### config.mk
export PLATFORM = ihp-sg13g2
export DESIGN_NAME = branch_predict_unit
export DESIGN_NICKNAME = d
export VERILOG_FILES = /design/src/rtl/branch_predict_unit.sv
export SDC_FILE = /design/constraint.sdc
export NUM_CORES = 1
export LEC_CHECK = 0
export BUFFER_PORTS_ARGS = -buffer_cell sg13g2_buf_2
export CAP_MARGIN = 20
export CORE_MARGIN = 22
export CORE_UTILIZATION = 49
export CTS_BUF_LIST = sg13g2_buf_8 sg13g2_buf_16
export CTS_CLUSTER_DIAMETER = 150
export DETAILED_ROUTE_END_ITERATION = 10
export HOLD_SLACK_MARGIN = 0.15
export PLACE_DENSITY = 0.82
export SETUP_SLACK_MARGIN = 0.05
export SLEW_MARGIN = 20
export SYNTH_ARGS = -nofsm -noshare
export SYNTH_HDL_FRONTEND = slang
export SYNTH_SLANG_ARGS = --single-unit
### constraint.sdc
create_clock -name clk -period 5.8 [get_ports clk]
set_input_delay 0.87 -clock clk [delete_from_list [all_inputs] [get_ports clk]]
set_output_delay 0.87 -clock clk [all_outputs]
set_load 0.05 [all_outputs]
### src/rtl/branch_predict_unit.sv
// Execute-stage branch resolver with a direct-mapped BTB (2-bit counters),
// a mispredict redirect back to fetch, and saturating statistics counters.
module branch_predict_unit #(
    parameter int DATA_WIDTH  = 32,
    parameter int PC_WIDTH    = 6,
    parameter int INDEX_WIDTH = 3,
    parameter int CNT_WIDTH   = 16
) (
    input  logic                  clk,
    input  logic                  rst_n,
    input  logic [PC_WIDTH-1:0]   if_pc,
    output logic                  if_pred_taken,
    output logic [PC_WIDTH-1:0]   if_pred_target,
    input  logic                  ex_valid,
    input  logic                  ex_jmp_inst,
    input  logic                  ex_jmp_use_r,
    input  logic                  ex_branch_inst,
    input  logic                  ex_branch_result,
    input  logic [PC_WIDTH-1:0]   ex_pc,
    input  logic [DATA_WIDTH-1:0] ex_reg_a_data,
    input  logic [DATA_WIDTH-1:0] ex_reg_b_data,
    input  logic [DATA_WIDTH-1:0] ex_constant,
    input  logic                  ex_pred_taken,
    input  logic [PC_WIDTH-1:0]   ex_pred_target,
    output logic                  redirect_valid,
    output logic [PC_WIDTH-1:0]   redirect_pc,
    input  logic                  stat_clear,
    output logic [CNT_WIDTH-1:0]  ctrl_count,
    output logic [CNT_WIDTH-1:0]  mispredict_count
);

    localparam int ENTRIES   = 1 << INDEX_WIDTH;
    localparam int TAG_WIDTH = PC_WIDTH - INDEX_WIDTH;

    // BTB storage
    logic [ENTRIES-1:0]  valid_q, valid_d;
    logic [TAG_WIDTH-1:0] tag_q [ENTRIES];
    logic [TAG_WIDTH-1:0] tag_d [ENTRIES];
    logic [PC_WIDTH-1:0]  tgt_q [ENTRIES];
    logic [PC_WIDTH-1:0]  tgt_d [ENTRIES];
    logic [1:0]           ctr_q [ENTRIES];
    logic [1:0]           ctr_d [ENTRIES];

    logic [CNT_WIDTH-1:0] ctrl_cnt_q, ctrl_cnt_d;
    logic [CNT_WIDTH-1:0] misp_cnt_q, misp_cnt_d;

    // Resolution signals
    logic                  actual_taken;
    logic                  is_ctrl;
    logic                  mispredict;
    logic [DATA_WIDTH-1:0] target_full;
    logic [PC_WIDTH-1:0]   actual_target;
    logic [PC_WIDTH-1:0]   fallthrough;

    // Lookup / update addressing
    logic [INDEX_WIDTH-1:0] idx_if, idx_ex;
    logic [TAG_WIDTH-1:0]   tag_if, tag_ex;
    logic                   hit_if, hit_ex;

    // Only the low PC bits of a computed target are meaningful.
    logic unused_target_hi;
    assign unused_target_hi = ^target_full[DATA_WIDTH-1:PC_WIDTH];

    // Resolve the execute-stage instruction: direction, target and mispredict.
    always_comb begin
        actual_taken = ex_jmp_inst | (ex_branch_inst & ex_branch_result);
        is_ctrl      = ex_jmp_inst | ex_branch_inst;
        if (ex_jmp_inst) begin
            target_full = ex_jmp_use_r ? ex_reg_a_data : ex_constant;
        end else begin
            target_full = DATA_WIDTH'(ex_pc) + ex_reg_b_data;
        end
        actual_target  = target_full[PC_WIDTH-1:0];
        fallthrough    = ex_pc + PC_WIDTH'(1);
        mispredict     = ex_valid & ((ex_pred_taken != actual_taken) |
                                     (actual_taken & (ex_pred_target != actual_target)));
        redirect_valid = mispredict;
        redirect_pc    = actual_taken ? actual_target : fallthrough;
    end

    // Fetch-side prediction from the registered table (no bypass of updates).
    always_comb begin
        idx_if         = if_pc[INDEX_WIDTH-1:0];
        tag_if         = if_pc[PC_WIDTH-1:INDEX_WIDTH];
        hit_if         = valid_q[idx_if] && (tag_q[idx_if] == tag_if);
        if_pred_taken  = hit_if & ctr_q[idx_if][1];
        if_pred_target = if_pred_taken ? tgt_q[idx_if] : if_pc + PC_WIDTH'(1);
    end

    // Next table contents: allocate on a taken miss, train the counter on a hit.
    always_comb begin
        idx_ex  = ex_pc[INDEX_WIDTH-1:0];
        tag_ex  = ex_pc[PC_WIDTH-1:INDEX_WIDTH];
        hit_ex  = valid_q[idx_ex] && (tag_q[idx_ex] == tag_ex);
        valid_d = valid_q;
        tag_d   = tag_q;
        tgt_d   = tgt_q;
        ctr_d   = ctr_q;
        if (ex_valid && is_ctrl) begin
            if (hit_ex) begin
                if (ex_jmp_inst) begin
                    ctr_d[idx_ex] = 2'b11;
                    tgt_d[idx_ex] = actual_target;
                end else if (ex_branch_result) begin
                    if (ctr_q[idx_ex] != 2'b11) begin
                        ctr_d[idx_ex] = ctr_q[idx_ex] + 2'b01;
                    end
                    tgt_d[idx_ex] = actual_target;
                end else if (ctr_q[idx_ex] != 2'b00) begin
                    ctr_d[idx_ex] = ctr_q[idx_ex] - 2'b01;
                end
            end else if (actual_taken) begin
                valid_d[idx_ex] = 1'b1;
                tag_d[idx_ex]   = tag_ex;
                tgt_d[idx_ex]   = actual_target;
                ctr_d[idx_ex]   = ex_jmp_inst ? 2'b11 : 2'b10;
            end
        end
    end

    // Statistics: saturating increments, clear wins over a same-cycle event.
    always_comb begin
        ctrl_cnt_d = ctrl_cnt_q;
        misp_cnt_d = misp_cnt_q;
        if (stat_clear) begin
            ctrl_cnt_d = '0;
            misp_cnt_d = '0;
        end else begin
            if (ex_valid && is_ctrl && (ctrl_cnt_q != '1)) begin
                ctrl_cnt_d = ctrl_cnt_q + CNT_WIDTH'(1);
            end
            if (mispredict && (misp_cnt_q != '1)) begin
                misp_cnt_d = misp_cnt_q + CNT_WIDTH'(1);
            end
        end
    end

    // State registers for the table and the statistics counters.
    always_ff @(posedge clk or negedge rst_n) begin
        if (!rst_n) begin
            valid_q    <= '0;
            for (int i = 0; i < ENTRIES; i++) begin
                tag_q[i] <= '0;
                tgt_q[i] <= '0;
                ctr_q[i] <= 2'b00;
            end
            ctrl_cnt_q <= '0;
            misp_cnt_q <= '0;
        end else begin
            valid_q    <= valid_d;
            tag_q      <= tag_d;
            tgt_q      <= tgt_d;
            ctr_q      <= ctr_d;
            ctrl_cnt_q <= ctrl_cnt_d;
            misp_cnt_q <= misp_cnt_d;
        end
    end

    assign ctrl_count       = ctrl_cnt_q;
    assign mispredict_count = misp_cnt_q;

endmodule
### ihp-sg13g2_excerpts/config.mk
# Some lines of ihp-sg13g2/config.mk
# A value set with ?= is a default, which the design's own settings replace.
export DONT_USE_CELLS += \
sg13g2_lgcp_1 \
sg13g2_sighold \
sg13g2_slgcp_1 \
sg13g2_dfrbp_2
export CORE_MARGIN ?= 17.5
export PLACE_DENSITY ?= 0.65
export MIN_ROUTING_LAYER    ?= Metal2
export MAX_ROUTING_LAYER    ?= Metal5
### ihp-sg13g2_excerpts/tech.lef
# Some lines of ihp-sg13g2/lef/sg13g2_tech.lef
LAYER Metal2
  TYPE ROUTING ;
  DIRECTION VERTICAL ;
  PITCH 0.48 ;
  WIDTH 0.20 ;
END Metal2
LAYER Metal3
  TYPE ROUTING ;
  DIRECTION HORIZONTAL ;
  PITCH 0.42 ;
  WIDTH 0.20 ;
END Metal3
LAYER Metal4
  TYPE ROUTING ;
  DIRECTION VERTICAL ;
  PITCH 0.48 ;
  WIDTH 0.20 ;
END Metal4
LAYER Metal5
  TYPE ROUTING ;
  DIRECTION HORIZONTAL ;
  PITCH 0.42 ;
  WIDTH 0.20 ;
END Metal5
# Some lines of ihp-sg13g2/lef/sg13g2_stdcell.lef
SITE CoreSite
  CLASS CORE ;
  SIZE 0.48 BY 3.78 ;
END CoreSite
### ihp-sg13g2_excerpts/setRC.tcl
# Some lines of ihp-sg13g2/setRC.tcl
# Resistance in kohm and capacitance in pF, per um of wire. Final timing uses extracted values instead.
set_layer_rc -layer Metal2 -resistance 2.53519E-03 -capacitance 1.69121E-04
set_layer_rc -layer Metal3 -resistance 1.54329E-03 -capacitance 1.82832E-04
set_layer_rc -layer Metal4 -resistance 6.31424E-04 -capacitance 1.66454E-04
set_layer_rc -layer Metal5 -resistance 6.84051E-04 -capacitance 8.57431E-05
set_wire_rc -signal -resistance 2.07259E-03 -capacitance 1.73072E-04
set_wire_rc -clock -resistance 2.48603E-03 -capacitance 1.44812E-04
### ihp-sg13g2_excerpts/cells.lib
/* Excerpt of the cell library that the flow read, with its values unchanged. Cells: for some kinds
   of gate, the type with the most instances after synthesis of the first run. Some cells of the
   worst setup path after layout of the first run are included. Some of that path's arcs have their
   delay table, with only the index points near the path's slews and loads. Where several tables fit
   an arc's edges, the slowest sets its delay; tables that set no delay on this path are left out.
   Further tables are examples, with their first few index points only. Other cells, attributes and
   tables are omitted. */
/* ihp-sg13g2/lib/sg13g2_stdcell_typ_1p20V_25C.lib */
library (sg13g2_stdcell_typ_1p20V_25C) {
  delay_model : table_lookup;
  capacitive_load_unit (1,pf);
  leakage_power_unit : "1pW";
  time_unit : "1ns";
  voltage_unit : "1V";
  nom_temperature : 25;
  nom_voltage : 1.2;
  operating_conditions (sg13g2_stdcell_typ_1p20V_25C) {
    process : 1;
    temperature : 25;
    voltage : 1.2;
  }
  power_lut_template (POWER_7x7ds1) {
    variable_1 : input_transition_time;
    variable_2 : total_output_net_capacitance;
  }
  lu_table_template (TIMING_DELAY_7x7ds1) {
    variable_1 : input_net_transition;
    variable_2 : total_output_net_capacitance;
  }
  power_lut_template (passive_POWER_7x1ds1) {
    variable_1 : input_transition_time;
  }
  cell (sg13g2_a21oi_1) {
    area : 9.072;
    cell_leakage_power : 114.477;
    pin (Y) {
      direction : "output";
      function : "!((A1*A2)+B1)";
      max_capacitance : 0.3;
    }
    pin (A1) {
      direction : "input";
      capacitance : 0.00301392;
      rise_capacitance : 0.00298592;
      fall_capacitance : 0.00304192;
    }
    pin (A2) {
      direction : "input";
      capacitance : 0.00304949;
      rise_capacitance : 0.00309582;
      fall_capacitance : 0.00300316;
    }
    pin (B1) {
      direction : "input";
      capacitance : 0.00287829;
      rise_capacitance : 0.0029488;
      fall_capacitance : 0.00280779;
    }
  }
  cell (sg13g2_buf_1) {
    area : 7.2576;
    pin (X) {
      direction : "output";
      function : "A";
      max_capacitance : 0.3;
      timing () {
        related_pin : "A";
        timing_sense : positive_unate;
        timing_type : combinational;
        cell_fall (TIMING_DELAY_7x7ds1) {
          index_1 ("0.3294, 0.6408");
          index_2 ("0.001, 0.0234, 0.039");
          values ( \
            "0.132725, 0.194589, 0.229552", \
            "0.16867, 0.237272, 0.27227" \
          );
        }
      }
    }
    pin (A) {
      direction : "input";
      capacitance : 0.00226339;
      rise_capacitance : 0.00229273;
      fall_capacitance : 0.00223405;
    }
  }
  cell (sg13g2_dfrbpq_1) {
    area : 48.9888;
    cell_leakage_power : 510.516;
    pin (Q) {
      direction : "output";
      function : "IQ";
      max_capacitance : 0.3;
    }
    pin (CLK) {
      direction : "input";
      capacitance : 0.00276968;
      rise_capacitance : 0.00296935;
      fall_capacitance : 0.00253673;
      internal_power () {
        rise_power (passive_POWER_7x1ds1) {
          index_1 ("0.0186, 0.0966, 0.174");
          values ( \
            "0.0110468, 0.0106605, 0.0106869" \
          );
        }
      }
    }
    pin (D) {
      direction : "input";
      capacitance : 0.00141962;
      rise_capacitance : 0.00140953;
      fall_capacitance : 0.00142972;
    }
    pin (RESET_B) {
      direction : "input";
      capacitance : 0.00508666;
      rise_capacitance : 0.00509659;
      fall_capacitance : 0.00507838;
    }
    ff (IQ,IQN) {
      clear : "RESET_B'";
      clocked_on : "CLK";
      next_state : "D";
    }
  }
  cell (sg13g2_mux2_1) {
    area : 18.144;
    cell_leakage_power : 246.339;
    pin (X) {
      direction : "output";
      function : "(!S*A0)+(S*A1)";
      max_capacitance : 0.3;
      internal_power () {
        related_pin : "S";
        rise_power (POWER_7x7ds1) {
          index_1 ("0.0186, 0.0966");
          index_2 ("0.001, 0.0234, 0.039");
          values ( \
            "0.00907677, 0.00945737, 0.00948487", \
            "0.00898543, 0.00934673, 0.00940513" \
          );
        }
      }
    }
    pin (A0) {
      direction : "input";
      capacitance : 0.00278055;
      rise_capacitance : 0.00282301;
      fall_capacitance : 0.00273808;
    }
    pin (A1) {
      direction : "input";
      capacitance : 0.00288461;
      rise_capacitance : 0.0029269;
      fall_capacitance : 0.00284232;
    }
    pin (S) {
      direction : "input";
      capacitance : 0.00505031;
      rise_capacitance : 0.00509659;
      fall_capacitance : 0.00500403;
    }
  }
  cell (sg13g2_mux4_1) {
    area : 38.1024;
    pin (X) {
      direction : "output";
      function : "(A0*(!S0*!S1))+(A1*(S0*!S1))+(A2*(!S0*S1))+(A3*(S0*S1))";
      max_capacitance : 0.3;
      timing () {
        related_pin : "S0";
        timing_sense : negative_unate;
        timing_type : combinational;
        when : "(A2 * !A3 * S1)";
        cell_fall (TIMING_DELAY_7x7ds1) {
          index_1 ("0.0966, 0.174, 0.3294");
          index_2 ("0.001, 0.0234");
          values ( \
            "0.234428, 0.315231", \
            "0.259685, 0.3404", \
            "0.296848, 0.377372" \
          );
        }
      }
    }
    pin (A0) {
      direction : "input";
      capacitance : 0.0027824;
      rise_capacitance : 0.00282588;
      fall_capacitance : 0.00273892;
    }
    pin (A1) {
      direction : "input";
      capacitance : 0.00275974;
      rise_capacitance : 0.00280055;
      fall_capacitance : 0.00271894;
    }
    pin (A2) {
      direction : "input";
      capacitance : 0.00278105;
      rise_capacitance : 0.0028228;
      fall_capacitance : 0.0027393;
    }
    pin (A3) {
      direction : "input";
      capacitance : 0.00284281;
      rise_capacitance : 0.00288339;
      fall_capacitance : 0.00280222;
    }
    pin (S0) {
      direction : "input";
      capacitance : 0.00824878;
      rise_capacitance : 0.00983066;
      fall_capacitance : 0.0066669;
    }
    pin (S1) {
      direction : "input";
      capacitance : 0.00501805;
      rise_capacitance : 0.0050733;
      fall_capacitance : 0.0049628;
    }
  }
  cell (sg13g2_nand2_1) {
    area : 7.2576;
    cell_leakage_power : 81.2456;
    pin (Y) {
      direction : "output";
      function : "!(A*B)";
      max_capacitance : 0.3;
      timing () {
        related_pin : "A";
        timing_sense : negative_unate;
        timing_type : combinational;
        cell_rise (TIMING_DELAY_7x7ds1) {
          index_1 ("0.0966, 0.174");
          index_2 ("0.001, 0.0234, 0.039");
          values ( \
            "0.0437056, 0.129513, 0.174291", \
            "0.0541793, 0.163308, 0.213434" \
          );
        }
      }
    }
    pin (A) {
      direction : "input";
      capacitance : 0.00288593;
      rise_capacitance : 0.00292764;
      fall_capacitance : 0.00284422;
    }
    pin (B) {
      direction : "input";
      capacitance : 0.00297812;
      rise_capacitance : 0.00309603;
      fall_capacitance : 0.0028602;
    }
  }
  cell (sg13g2_nor2_1) {
    area : 7.2576;
    cell_leakage_power : 82.9235;
    pin (Y) {
      direction : "output";
      function : "!(A+B)";
      max_capacitance : 0.3;
    }
    pin (A) {
      direction : "input";
      capacitance : 0.00304068;
      rise_capacitance : 0.00301218;
      fall_capacitance : 0.00306918;
    }
    pin (B) {
      direction : "input";
      capacitance : 0.00291906;
      rise_capacitance : 0.00299277;
      fall_capacitance : 0.00284534;
    }
  }
  cell (sg13g2_xnor2_1) {
    area : 14.5152;
    pin (Y) {
      direction : "output";
      function : "!(A^B)";
      max_capacitance : 0.3;
      timing () {
        related_pin : "B";
        timing_sense : non_unate;
        timing_type : combinational;
        cell_rise (TIMING_DELAY_7x7ds1) {
          index_1 ("0.0186, 0.0966");
          index_2 ("0.001, 0.0234");
          values ( \
            "0.04714, 0.18021", \
            "0.0754391, 0.216223" \
          );
        }
      }
    }
    pin (A) {
      direction : "input";
      capacitance : 0.00562179;
      rise_capacitance : 0.00565498;
      fall_capacitance : 0.0055886;
    }
    pin (B) {
      direction : "input";
      capacitance : 0.00508831;
      rise_capacitance : 0.00510961;
      fall_capacitance : 0.00506701;
    }
  }
}
[Word-level counts from Yosys, hierarchy flattened]
Index checks and enable logic that the tools add are counted.
W data, S select, Z words.
Cells by class
  muxes and demuxes: 51
  magnitude comparators: 6
  equal/unequal tests: 10
  reduce and logical (&&, ||, !) cells: 14
  add/subtract/negate cells: 7
  bitwise logic cells: 12
Operator list (count)
  $mux W48: 4
  $mux W16: 10
  $bwmux W16: 3
  $bwmux W48: 1
  $mux W6: 7
  $add A16 B1 Y16 const B: 2
  $ne A16 B16 Y1 const B: 2
  $bwmux W24: 1
  $bmux W3 S3: 2
  $bmux W6 S3: 1
  $demux W6 S3: 1
  $or A16 B16 Y16: 1
  $mux W3: 5
  $add A6 B1 Y6 const B: 2
  $bmux W2 S3: 2
  $mux W2: 5
  $demux W3 S3: 1
  $ge A4 B4 Y1 const B: 2
  $lt A3 B4 Y1 const B: 2
  $ne A4 B3 Y1 const B: 2
  $not A3 Y4: 2
  $or A8 B8 Y8: 1
  $reduce_bool A2 Y1: 4
  $logic_and A1 B1 Y1: 7
  19 further kinds: 30
Storage, ports and cells
  flip-flop bits (word level): 128
  output and inout port bits: 46
  word-level logic and storage cells: 127
  input port bits: 123

[Depth between registers and ports, before layout]
Gate-level depths: netlist of the first run.
  word-level depth: 10
  depth in mapped cells: 13

[Least setup slack after synthesis of the first run]
OpenSTA, ideal clock, no wires.
  path type: in2out
  from: in if_pc[0]
  to: out if_pred_target[2]
  arrival: 2.472 ns
  path slack: 2.458 ns
  stages on the path: 10
  buffers on the path: 4
  required time: 4.930 ns
  cell sequence: buf_1 -> buf_2 -> mux4_1 -> mux2_1 -> xnor2_1 -> nand4_1 -> buf_1 -> buf_1 -> o21ai_1 -> o21ai_1
On the way
  cells in the longest elaborated chain, start to end: 8
  elaborated cells on any way between the ends: 17
  those cells by class: add/sub: 1; eq/ne: 1; mux: 12; bitwise: 2; reduce/logical: 1
RTL lines
  start, declared: RTL line 11  | input logic [PC_WIDTH-1:0] if_pc,
  $not A3 Y4 (implied by the code): RTL line 85, 86, 87
  $bmux W3 S3: RTL line 85  | hit_if = valid_q[idx_if] && (tag_q[idx_if] == tag_if);
  $mux W3 (implied by the code) (2 in a row): RTL line 85
  $eq A3 B3 Y1: RTL line 85
  $logic_and A1 B1 Y1: RTL line 85
  $and A1 B1 Y1: RTL line 86  | if_pred_taken = hit_if & ctr_q[idx_if][1];
  $mux W6 *: RTL line 87  | if_pred_target = if_pred_taken ? tgt_q[idx_if] : if_pc + PC_WIDTH'(1);
  end, declared: RTL line 13  | output logic [PC_WIDTH-1:0] if_pred_target,
Every way passes the cells marked *; elsewhere a longest branch is shown, timed or not. The select of a mux whose other input is x is not followed.

[Final worst setup path of the first run]
  from: in if_pc[1]
  to: out if_pred_target[2]
The elaborated chain is that of the path after synthesis.

[Use of the excerpt's cells after synthesis of the first run]
Instances and area
  dfrbpq_1: count 128, area of all instances 6270.6 um^2
  nor2_1: count 78, area of all instances 566.1 um^2
  a21oi_1: count 66, area of all instances 598.8 um^2
  nand2_1: count 61, area of all instances 442.7 um^2
  mux2_1: count 60, area of all instances 1088.6 um^2
  buf_1: count 50, area of all instances 362.9 um^2
  mux4_1: count 28, area of all instances 1066.9 um^2
  xnor2_1: count 22, area of all instances 319.3 um^2
  types not in the excerpt (24): count 263, area of all instances 2719.6 um^2
  total: count 756, area of all instances 13435.4 um^2

[Cell delays on the worst setup path of the routed design of the first run]
With extracted wires. A load is pins plus wire; the timer also models wire resistance, so a delay can differ from the table's value at that load.
Launch
  path type: in2out
  input arrival: 0.8700 ns
Arc by arc
  buf_2: timing arc A to X, transitions rise to rise, input wire delay 0.0000 ns, input transition 0.0001 ns, load capacitance 0.0222 pF, arc delay 0.0793 ns
  buf_1: timing arc A to X, transitions rise to rise, input wire delay 0.0004 ns, input transition 0.0543 ns, load capacitance 0.0529 pF, arc delay 0.2122 ns
  mux4_1: timing arc S0 to X, transitions rise to fall, input wire delay 0.0006 ns, input transition 0.2198 ns, load capacitance 0.0077 pF, arc delay 0.2947 ns
  mux2_1: timing arc A1 to X, transitions fall to fall, input wire delay 0.0001 ns, input transition 0.0536 ns, load capacitance 0.0100 pF, arc delay 0.1414 ns
  xnor2_1: timing arc B to Y, transitions fall to rise, input wire delay 0.0002 ns, input transition 0.0541 ns, load capacitance 0.0042 pF, arc delay 0.0794 ns
  nand4_1: timing arc C to Y, transitions rise to fall, input wire delay 0.0000 ns, input transition 0.0690 ns, load capacitance 0.0285 pF, arc delay 0.3164 ns
  buf_1: timing arc A to X, transitions fall to fall, input wire delay 0.0004 ns, input transition 0.3328 ns, load capacitance 0.0312 pF, arc delay 0.2123 ns
  nand2_1: timing arc A to Y, transitions fall to rise, input wire delay 0.0003 ns, input transition 0.1052 ns, load capacitance 0.0086 pF, arc delay 0.0747 ns
  o21ai_1: timing arc B1 to Y, transitions rise to fall, input wire delay 0.0001 ns, input transition 0.0610 ns, load capacitance 0.0045 pF, arc delay 0.0581 ns
  o21ai_1: timing arc A2 to Y, transitions fall to rise, input wire delay 0.0000 ns, input transition 0.0572 ns, load capacitance 0.0036 pF, arc delay 0.0921 ns
  buf_2: timing arc A to X, transitions rise to rise, input wire delay 0.0000 ns, input transition 0.0908 ns, load capacitance 0.0523 pF, arc delay 0.1691 ns
At the end point
  arrival: 2.6028 ns
  required time: 4.9300 ns
  path slack: 2.3272 ns

==> results of run 1 <==
[area by class of cell]
| cell class | count | area share, % |
|---|---|---|
| multi-input combinational | 551 | 41.52 |
| timing repair buffer | 164 | 8.599 |
| sequential | 128 | 39.84 |
| inverter | 14 | 0.4842 |
| clock buffer | 49 | 9.556 |
[Yosys cell counts, drive strengths merged]
| cell type | count | area share (%) |
|---|---|---|
| a21o | 4 | 0.38 |
| a21oi | 68 | 4.7 |
| a221oi | 8 | 0.86 |
| a22oi | 5 | 0.40 |
| and2 | 15 | 1.0 |
| and3 | 9 | 0.85 |
| and4 | 10 | 1.1 |
| buf | 63 | 4.1 |
| dfrbpq | 128 | 47 |
| inv | 14 | 0.57 |
| mux2 | 60 | 8.1 |
| mux4 | 28 | 7.9 |
| nand2 | 61 | 3.3 |
| nand2b | 20 | 1.4 |
| nand3 | 30 | 2.0 |
| nand3b | 2 | 0.19 |
| nand4 | 7 | 0.57 |
| nor2 | 78 | 4.2 |
| nor2b | 23 | 1.6 |
| nor3 | 10 | 0.78 |
| nor4 | 1 | 0.081 |
| o21ai | 55 | 3.7 |
| or2 | 15 | 1.0 |
| or3 | 1 | 0.095 |
| or4 | 3 | 0.32 |
| xnor2 | 22 | 2.4 |
| xor2 | 16 | 1.7 |
[through the flow]
stage	worst slack [ns]	cell area (um2)	hold slack [ns]	cells	total power, mW
floorplan	2.458	13440	0.2622	756	1.756
global placement	2.358	14240	0.2712	857	1.855
detailed placement	2.318	14240	0.2770	857	1.869
CTS	2.302	15740	0.2833	906	3.014
global route	2.173	15740	0.3025	906	3.110
finish	2.327	15740	0.2828	906	3.007
[layer usage]
metal,vias to the layer above,GRT usage (%)
Metal2,2847,19.29
Metal4,2,0.06020
Metal1,3073,-
Metal5,-,0
Metal3,129,12.87
[worst reg2reg max path, stage delays in order, from the launching register on]
cell,delay (ns)
dfrbpq_1,0.27
and4_1,0.21
and2_1,0.15
and4_1,0.25
and4_1,0.24
nand3_1,0.13
nand2_1,0.07
a21oi_2,0.08
buf_1,0.16
buf_1,0.14
and3_1,0.12
mux2_1,0.14
[flip-flops by register name, summed over array words and instances (netlist names)]
signal and count:
mispredict_count 16, tgt_q 48, valid_q 8, tag_q 24, ctrl_count 16, ctr_q 16
[how the worst max path moves through the flow]
stage          slack (ns)           endpoint  cells past startpoint     start
2_1_floorplan        2.46  if_pred_target[2]                     10  if_pc[0]
3_3_place_gp         2.36  if_pred_target[2]                     11  if_pc[1]
3_5_place_dp         2.32  if_pred_target[2]                     11  if_pc[1]
4_1_cts              2.30  if_pred_target[2]                     11  if_pc[1]
5_1_grt              2.17  if_pred_target[2]                     11  if_pc[1]
6_report             2.33  if_pred_target[2]                     11  if_pc[1]
[cell usage in the layout, fill, tap and decap left out, types with 14 or more instances in the layout]
cell type,count
a21oi_1,66
and2_1,15
buf_1,74
buf_16,16
buf_2,90
buf_8,33
dfrbpq_1,128
inv_1,14
mux2_1,60
mux4_1,28
nand2_1,61
nand2b_1,20
nand3_1,30
nor2_1,78
nor2b_1,22
o21ai_1,55
or2_1,15
xnor2_1,22
xor2_1,16
[cells by family after synthesis]
group | count (synthesis) | share of synthesized area, %
compound gates | 140 | 10.03
xor+xnor | 38 | 4.105
buf+inv | 77 | 4.686
flops | 128 | 46.67
mux | 88 | 16.04
simple gates | 285 | 18.46
[power by group]
| part | internal [mW] | switching [mW] |
|---|---|---|
| registers | 1.41 | 0.0707 |
| logic | 0.186 | 0.201 |
| clock network | 0.816 | 0.325 |
| total | 2.41 | 0.596 |
==> impl_metrics.tcl, run 1 <==
set metrics [dict create \
    place.gp.congestion 0.5655 \
    vias_per_cell 6.679 \
    htreeDepth 5 \
    regArea_um2 6271 \
    hold_viol 0 \
    worstReg2RegEnd "mispredict_count[9]$_DFFE_PN0P_" \
    fin_skew_ns 0.01196 \
    vias 6051 \
    dieArea_um2 43930 \
    drt_pre_antenna_iters 4 \
    critPathCaptureType "output port" \
    slowest_delay_ns 0.32 \
    ys_seq_area_share_pct 46.67 \
    min_path_cells 2 \
    dr.max_layer_used "Metal5" \
    slew_viol_final 0 \
    drt-total-wl_um 25980 \
    synth_nets 879 \
    syn_area_um2 13440 \
    crit_family "buffers and inverters" \
    core_area_um2 26840 \
    portBuffers 90 \
    min_path_type "reg -> reg" \
    setup_viol 0 \
    grt_pass1_wl_um 40740 \
    io_pins 169 \
    ys_warn_count 1 \
    slowest_stage "nand4_1" \
    ant_nets 0 \
    cts-root-buf "buf_8" \
    required_ns 4.93 \
    hold_buffers 0 \
    reg2reg_depth 11 \
    cts.clk_slew.worst_paths_ns 0.02 \
    relSlewSlack_pct 83.27 \
    tns_ns 0 \
    die_height_um 209.6 \
    post-route-min-period_ns 3.473 \
    rsz0062_at_grt "no" \
    start_kind "input pin" \
    wl_per_cell_um 28.67 \
    multi_input_area_um2 6535 \
    wl_metal2_um 13180 \
    cp.arrival_ns 2.60 \
    initial_utilization_pct 50.06 \
    die_width_um 209.6 \
    hp-start "tgt_q[38]$_DFFE_PN0P_" \
    crit_buf_inv 4 \
    antenna_found_initial 0 \
    cts_buffer_depth 3 \
    grt.total_usage_pct 7.878 \
    numCtsBuffers 49 \
    drive_gt1_share_pct 15.89 \
    cellPowerDensity_nw_per_um2 191.0 \
    nFillCells 1344 \
    fmax_mhz 288.0 \
    postSynthAreaPerCell_um2 17.77 \
    ys_types 32 \
    vdd_drop_max_mv 2.740 \
    rrSetupSlack_ns 3.72 \
    post_cts_resized 0 \
    cts_tree "done" \
    place_hpwl_um 19320 \
    violations "fanout limit" \
    synth-seq-cells 128 \
    worst_pin_slew_ns 0.4196 \
    grt_max_degree 17 \
    drtIter0Drc 232 \
    taps 0 \
    clk_latency_ns 0.37 \
    grt_pass1_vias 6044 \
    dr_wl_metal4_um 745 \
    syn_inst 756 \
    crit_fanout 7 \
    insertedDiodeCount 0 \
    wl_metal3_um 12030 \
    maxCapViolCount 0 \
    cp_cell_sequence "buf_2 -> buf_1 -> mux4_1 -> mux2_1 -> xnor2_1 -> nand4_1 -> buf_1 -> nand2_1 -> o21ai_1 -> o21ai_1 -> buf_2" \
    period_share_pct 59.88 \
    nets 1031 \
    rows 43 \
    drv_fanout 1 \
    final_util_pct 58.65 \
    post-route-drc-count 0 \
    r2r_start "mispredict_count[0]$_DFFE_PN0P_" \
    p_leak_nw 811.5 \
    grt_overflow 0 \
    syn_to_final_growth_pct 17.15 \
    postCtsSetupBuffers 0 \
    outcome "finished with violations" \
    cts_sinks 128 \
    critPathKind "in -> out" \
    hold_end "tgt_q[38]$_DFFE_PN0P_" \
]
No activity file was read; power rests on OpenSTA's default activity.
==> run 2, diff against run 1 <==
PLACE_DENSITY = 0.85   (was 0.82)
clock period = 3.1 ns   (was 5.8 ns; I/O delays follow)
==> run 2 against run 1 <==
  * The flow still finishes with violations (fanout limit)
  * Sequential cell count unchanged
  * Non-clock buffer count increased by 3
  * Die area unchanged
  * Wire length up 3.3%
  * Total power is 88% higher
  * Critical path depth shrank 2
  * Global-route usage rose by 0.35 points
  * Via count down 1.3%
  * Sequential share of layout area fell by 0.064 points
  * Highest routed layer is now Metal4
==> impl_metrics.tcl, run 2 (same netlist as run 1, synthesis figures left out) <==
set metrics [dict create \
    outcome "finished with violations" \
    violations "fanout limit" \
    drt_pre_antenna_iters 4 \
    initial_utilization_pct 50.06 \
    cts_sinks 128 \
    crit_fanout 8 \
    clk_latency_ns 0.37 \
    grt_overflow 0 \
    required_ns 2.63 \
    top_regs "tgt_q: 48 flops, tag_q: 24 flops" \
    nets 1034 \
    place.gp.congestion 0.5648 \
    tns_ns 0 \
    cp.arrival_ns 2.08 \
    wl_per_cell_um 29.51 \
    vias 5971 \
    final_area_um2 15770 \
    dieArea_um2 43930 \
    grt_max_degree 17 \
    critPathCaptureType "output port" \
    drive_gt1_share_pct 16.06 \
    grt_pass1_wl_um 42220 \
    p_leak_nw 812.0 \
    maxCapViolCount 0 \
    layout_common_cells "dfrbpq_1 (128), buf_2 (92), nor2_1 (78)" \
    post-route-drc-count 0 \
    postCtsSetupBuffers 0 \
    rsz0062_at_grt "no" \
    relSlewSlack_pct 80.92 \
    vias_per_cell 6.569 \
    drtIter0Drc 344 \
    drv_fanout 1 \
    ant_nets 0 \
    syn_to_final_growth_pct 17.34 \
    fmax_mhz 392.7 \
    cts_buffer_depth 3 \
    cts.clk_slew.worst_paths_ns 0.02 \
    taps 0 \
    core_area_um2 26840 \
    min_path_type "reg -> reg" \
    io_pins 169 \
    drt-total-wl_um 26830 \
    place_hpwl_um 19900 \
    final_common_cell "dfrbpq_1" \
    vdd_drop_max_mv 2.771 \
    dp_cells 860 \
    numCtsBuffers 49 \
    rrSetupSlack_ns 1.17 \
    antenna_found_initial 0 \
    fin_ws_ns 0.5535 \
    slew_viol_final 0 \
    insertedDiodeCount 0 \
    rows 43 \
    post-route-min-period_ns 2.547 \
    post_cts_resized 0 \
    cts-root-buf "buf_8" \
    die_height_um 209.6 \
    period_share_pct 82.15 \
    critPathKind "in -> out" \
    die_width_um 209.6 \
    largest_reg_flops 48 \
    hold_viol 0 \
    start_kind "input pin" \
    min_path_cells 2 \
    reg2reg_depth 11 \
    setup_viol 0 \
    grt.total_usage_pct 8.227 \
    htreeDepth 5 \
    portBuffers 90 \
    dpl_cell_area_um2 14260 \
    worst_pin_slew_ns 0.4784 \
    preCtsSetupSlack_ns 0.5580 \
    grt_pass1_vias 6233 \
    hold_buffers 0 \
    cellPowerDensity_nw_per_um2 358.3 \
    fin_skew_ns 0.006369 \
    max_flop_register "tgt_q" \
    final_cells 909 \
    cts_tree "done" \
]
-- run 2: layout make-up --
class,instances,area (um2)
Multi-Input combinational cell,551,6535
Fill cell,1332,11070
Timing Repair Buffer,167,1379
Sequential cell,128,6271
Clock buffer,49,1504
Inverter,14,76.20
-- run 2: through the flow --
stage	hold WS [ns]	power, mW	util, %
floorplan	0.2622	3.286	-
global placement	0.2715	3.471	53.14
detailed placement	0.2759	3.506	53.14
CTS	0.2827	5.651	58.74
global route	0.3008	5.831	58.74
finish	0.2821	5.648	58.74
-- run 2: power breakdown --
group	internal, mW	total [mW]	switching, mW
combinational	0.348	0.735	0.386
sequential	2.64	2.78	0.143
clock	1.53	2.14	0.608
total	4.51	5.65	1.14
-- run 2: path summary, 6_finish.rpt --
check                                                  endpoint                       startpoint
worst min-delay path                      tgt_q[39]$_DFFE_PN0P_            tgt_q[39]$_DFFE_PN0P_
worst min register to register            tgt_q[39]$_DFFE_PN0P_            tgt_q[39]$_DFFE_PN0P_
min in group asynchronous                 tgt_q[21]$_DFFE_PN0P_                            rst_n
max in group asynchronous                 tag_q[14]$_DFFE_PN0P_                            rst_n
worst max register to register  mispredict_count[8]$_DFFE_PN0P_  mispredict_count[2]$_DFFE_PN0P_
worst max-delay path                          if_pred_target[5]                         if_pc[0]
-- run 2: critical path: stages --
cell and delay (ns):
buf_2 0.16, buf_1 0.27, buf_1 0.29, buf_1 0.25
nand4_1 0.17, nor2_1 0.09, mux4_1 0.17, nand2b_1 0.07
buf_2 0.14
-- run 2: metal layers --
metal	GRT usage (%)	share of wire [%]	wire length (um)	up-vias
Metal5	0	0	0	-
Metal3	13.22	45	12140	130
Metal2	20.45	52	14070	2761
Metal1	-	-	-	3080
Metal4	0.04014	2.3	619	0
==> run 3, diff against run 2 <==
PLACE_DENSITY = 0.82   (was 0.85)
clock period = 2.5 ns   (was 3.1 ns; I/O delays follow)
==> run 3 against run 2 <==
  * The flow still finishes with violations (fanout limit)
  * Non-clock buffer count increased by 11
  * Sequential power rose by 24%
  * Total power rose by 24%
  * Worst setup slack got worse by 0.36 ns
  * Sequential cell count unchanged
  * Global-route usage fell by 0.24 points
  * Die area stayed put
  * Largest power group unchanged
  * Worst hold slack got worse by 0.013 ns
  * Final cell count grew 1.2%
==> impl_metrics.tcl, run 3 (same netlist as run 1, synthesis figures left out) <==
set metrics [dict create \
    r2r_start "mispredict_count[0]$_DFFE_PN0P_" \
    final_common_cell "dfrbpq_1" \
    numCtsBuffers 49 \
    grt_pass1_wl_um 41290 \
    grt_pass1_vias 6162 \
    nets 1045 \
    antenna_found_initial 0 \
    maxCapViolCount 0 \
    hp-start "stat_clear" \
    top_regs "tgt_q: 48 flops, tag_q: 24 flops" \
    final_util_pct 59.05 \
    critPathKind "in -> out" \
    worstReg2RegEnd "mispredict_count[10]$_DFFE_PN0P_" \
    cellPowerDensity_nw_per_um2 441.5 \
    max_flop_register "tgt_q" \
    hold_buffers 0 \
    cts.clk_slew.worst_paths_ns 0.02 \
    wl_per_cell_um 28.74 \
    drtIter0Drc 301 \
    slew_viol_final 0 \
    drv_fanout 1 \
    worst_pin_slew_ns 0.4022 \
    cts_sinks 128 \
    grt_overflow 0 \
    portBuffers 90 \
    clk_latency_ns 0.37 \
    fin_ws_ns 0.1887 \
    critPathCaptureType "output port" \
    insertedDiodeCount 0 \
    place_hpwl_um 19760 \
    rsz0062_at_grt "no" \
    reg2reg_depth 10 \
    outcome "finished with violations" \
    preCtsSetupSlack_ns 0.1585 \
    slowest_stage "or4_1" \
    setup_viol 0 \
    rows 43 \
    violations "fanout limit" \
    required_ns 2.12 \
    core_area_um2 26840 \
    crit_fanout 6 \
    dieArea_um2 43930 \
    wl_metal3_um 12030 \
    start_kind "input pin" \
    hold_end "mispredict_count[4]$_DFFE_PN0P_" \
    io_pins 169 \
    cp_cell_sequence "buf_2 -> a21o_1 -> a221oi_1 -> o21ai_1 -> and4_1 -> or4_1 -> xor2_1 -> nand2_2 -> and2_1 -> buf_2" \
    relSlewSlack_pct 83.96 \
    nFillCells 1315 \
    layout_common_cells "dfrbpq_1 (128), buf_2 (92), buf_1 (86)" \
    dr_wl_metal4_um 870 \
    crit_buf_inv 2 \
    vdd_drop_max_mv 13.54 \
    vias 6047 \
    grt_max_degree 17 \
    min_path_type "in -> reg" \
    grt.total_usage_pct 7.988 \
    post-route-drc-count 0 \
    largest_reg_flops 48 \
    fmax_mhz 432.7 \
    p_leak_nw 811.7 \
    cts_tree "done" \
    wl_metal2_um 13550 \
    drive_gt1_share_pct 15.98 \
    multi_input_area_um2 6539 \
    cts_buffer_depth 3 \
    regArea_um2 6271 \
    syn_to_final_growth_pct 17.96 \
    taps 0 \
    drt-total-wl_um 26440 \
    hold_viol 0 \
    htreeDepth 5 \
    fin_skew_ns 0.01189 \
    ant_nets 0 \
    slowest_delay_ns 0.28 \
    post-route-min-period_ns 2.311 \
    tns_ns 0 \
    min_path_cells 4 \
    cts-root-buf "buf_8" \
    period_share_pct 92.45 \
    die_height_um 209.6 \
    crit_top_cell "buf_2" \
    drt_pre_antenna_iters 7 \
    rrSetupSlack_ns 0.63 \
    cp.arrival_ns 1.94 \
    vias_per_cell 6.573 \
    die_width_um 209.6 \
    crit_family "simple AND/OR/NAND/NOR gates" \
    initial_utilization_pct 50.06 \
    place.gp.congestion 0.5660 \
]
run 3: cell types whose count changed in the layout (fill, tap and decap cells not counted):
cell	delta
nand2_1	-1
nand2_2	+1
buf_1	+11
run 3: cell type report:
type	instances	area share, %
multi-input cells	551	41.26
inverters	14	0.4808
repair buffers	178	9.204
clock buffers	49	9.491
flip-flops and latches	128	39.56
run 3: stage by stage:
step / hold slack, ns / power, mW / instances / area [um2]
after floorplan: 0.2622 / 4.074 / 756 / 13440
after global placement: 0.2722 / 4.312 / 869 / 14330
after detailed placement: 0.2775 / 4.352 / 869 / 14330
after CTS: 0.2498 / 7.008 / 918 / 15830
after global routing: 0.2438 / 7.228 / 920 / 15850
final: 0.2687 / 6.997 / 920 / 15850
run 3: worst max path at each step:
stage | end | slack [ns] | cells past startpoint | startpoint
detailed placement | redirect_valid | 0.16 | 10 | ex_reg_b_data[0]
global placement | mispredict_count[9]$_DFFE_PN0P_ | 0.23 | 11 | ex_reg_b_data[0]
global route | redirect_valid | 0.08 | 10 | ex_reg_b_data[0]
finish | redirect_valid | 0.19 | 10 | ex_reg_b_data[0]
CTS | redirect_valid | 0.16 | 10 | ex_reg_b_data[0]
floorplan | if_pred_target[2] | 0.15 | 10 | if_pc[0]
run 3: where the power goes:
part	total, mW	internal (mW)	switching [mW]
clock network	2.65	1.89	0.757
logic	0.911	0.437	0.474
registers	3.44	3.27	0.168
total	7.00	5.60	1.40
run 3: metal layers:
| layer | vias to the layer above | global-route usage, % | share of wire, % |
|---|---|---|---|
| Metal1 | 3111 | - | - |
| Metal2 | 2774 | 19.74 | 51 |
| Metal3 | 162 | 12.91 | 45 |
| Metal4 | 0 | 0.06020 | 3.3 |
| Metal5 | - | 0 | 0 |
run 3: worst reg2reg max path: cells and delay by family, from the launching register on:
family                 cells  stage delay [ns]
AO/OA/AOI/OAI              1             0.06
multiplexers               1             0.16
buffers and inverters      1             0.16
AND/OR/NAND/NOR            7             1.13
flip-flops                 1             0.25
run 3: repair_timing:
action                     4_1_cts  5_1_grt
setup endpoints to repair        0        1
resized for setup                0        1
setup buffers                    0        2
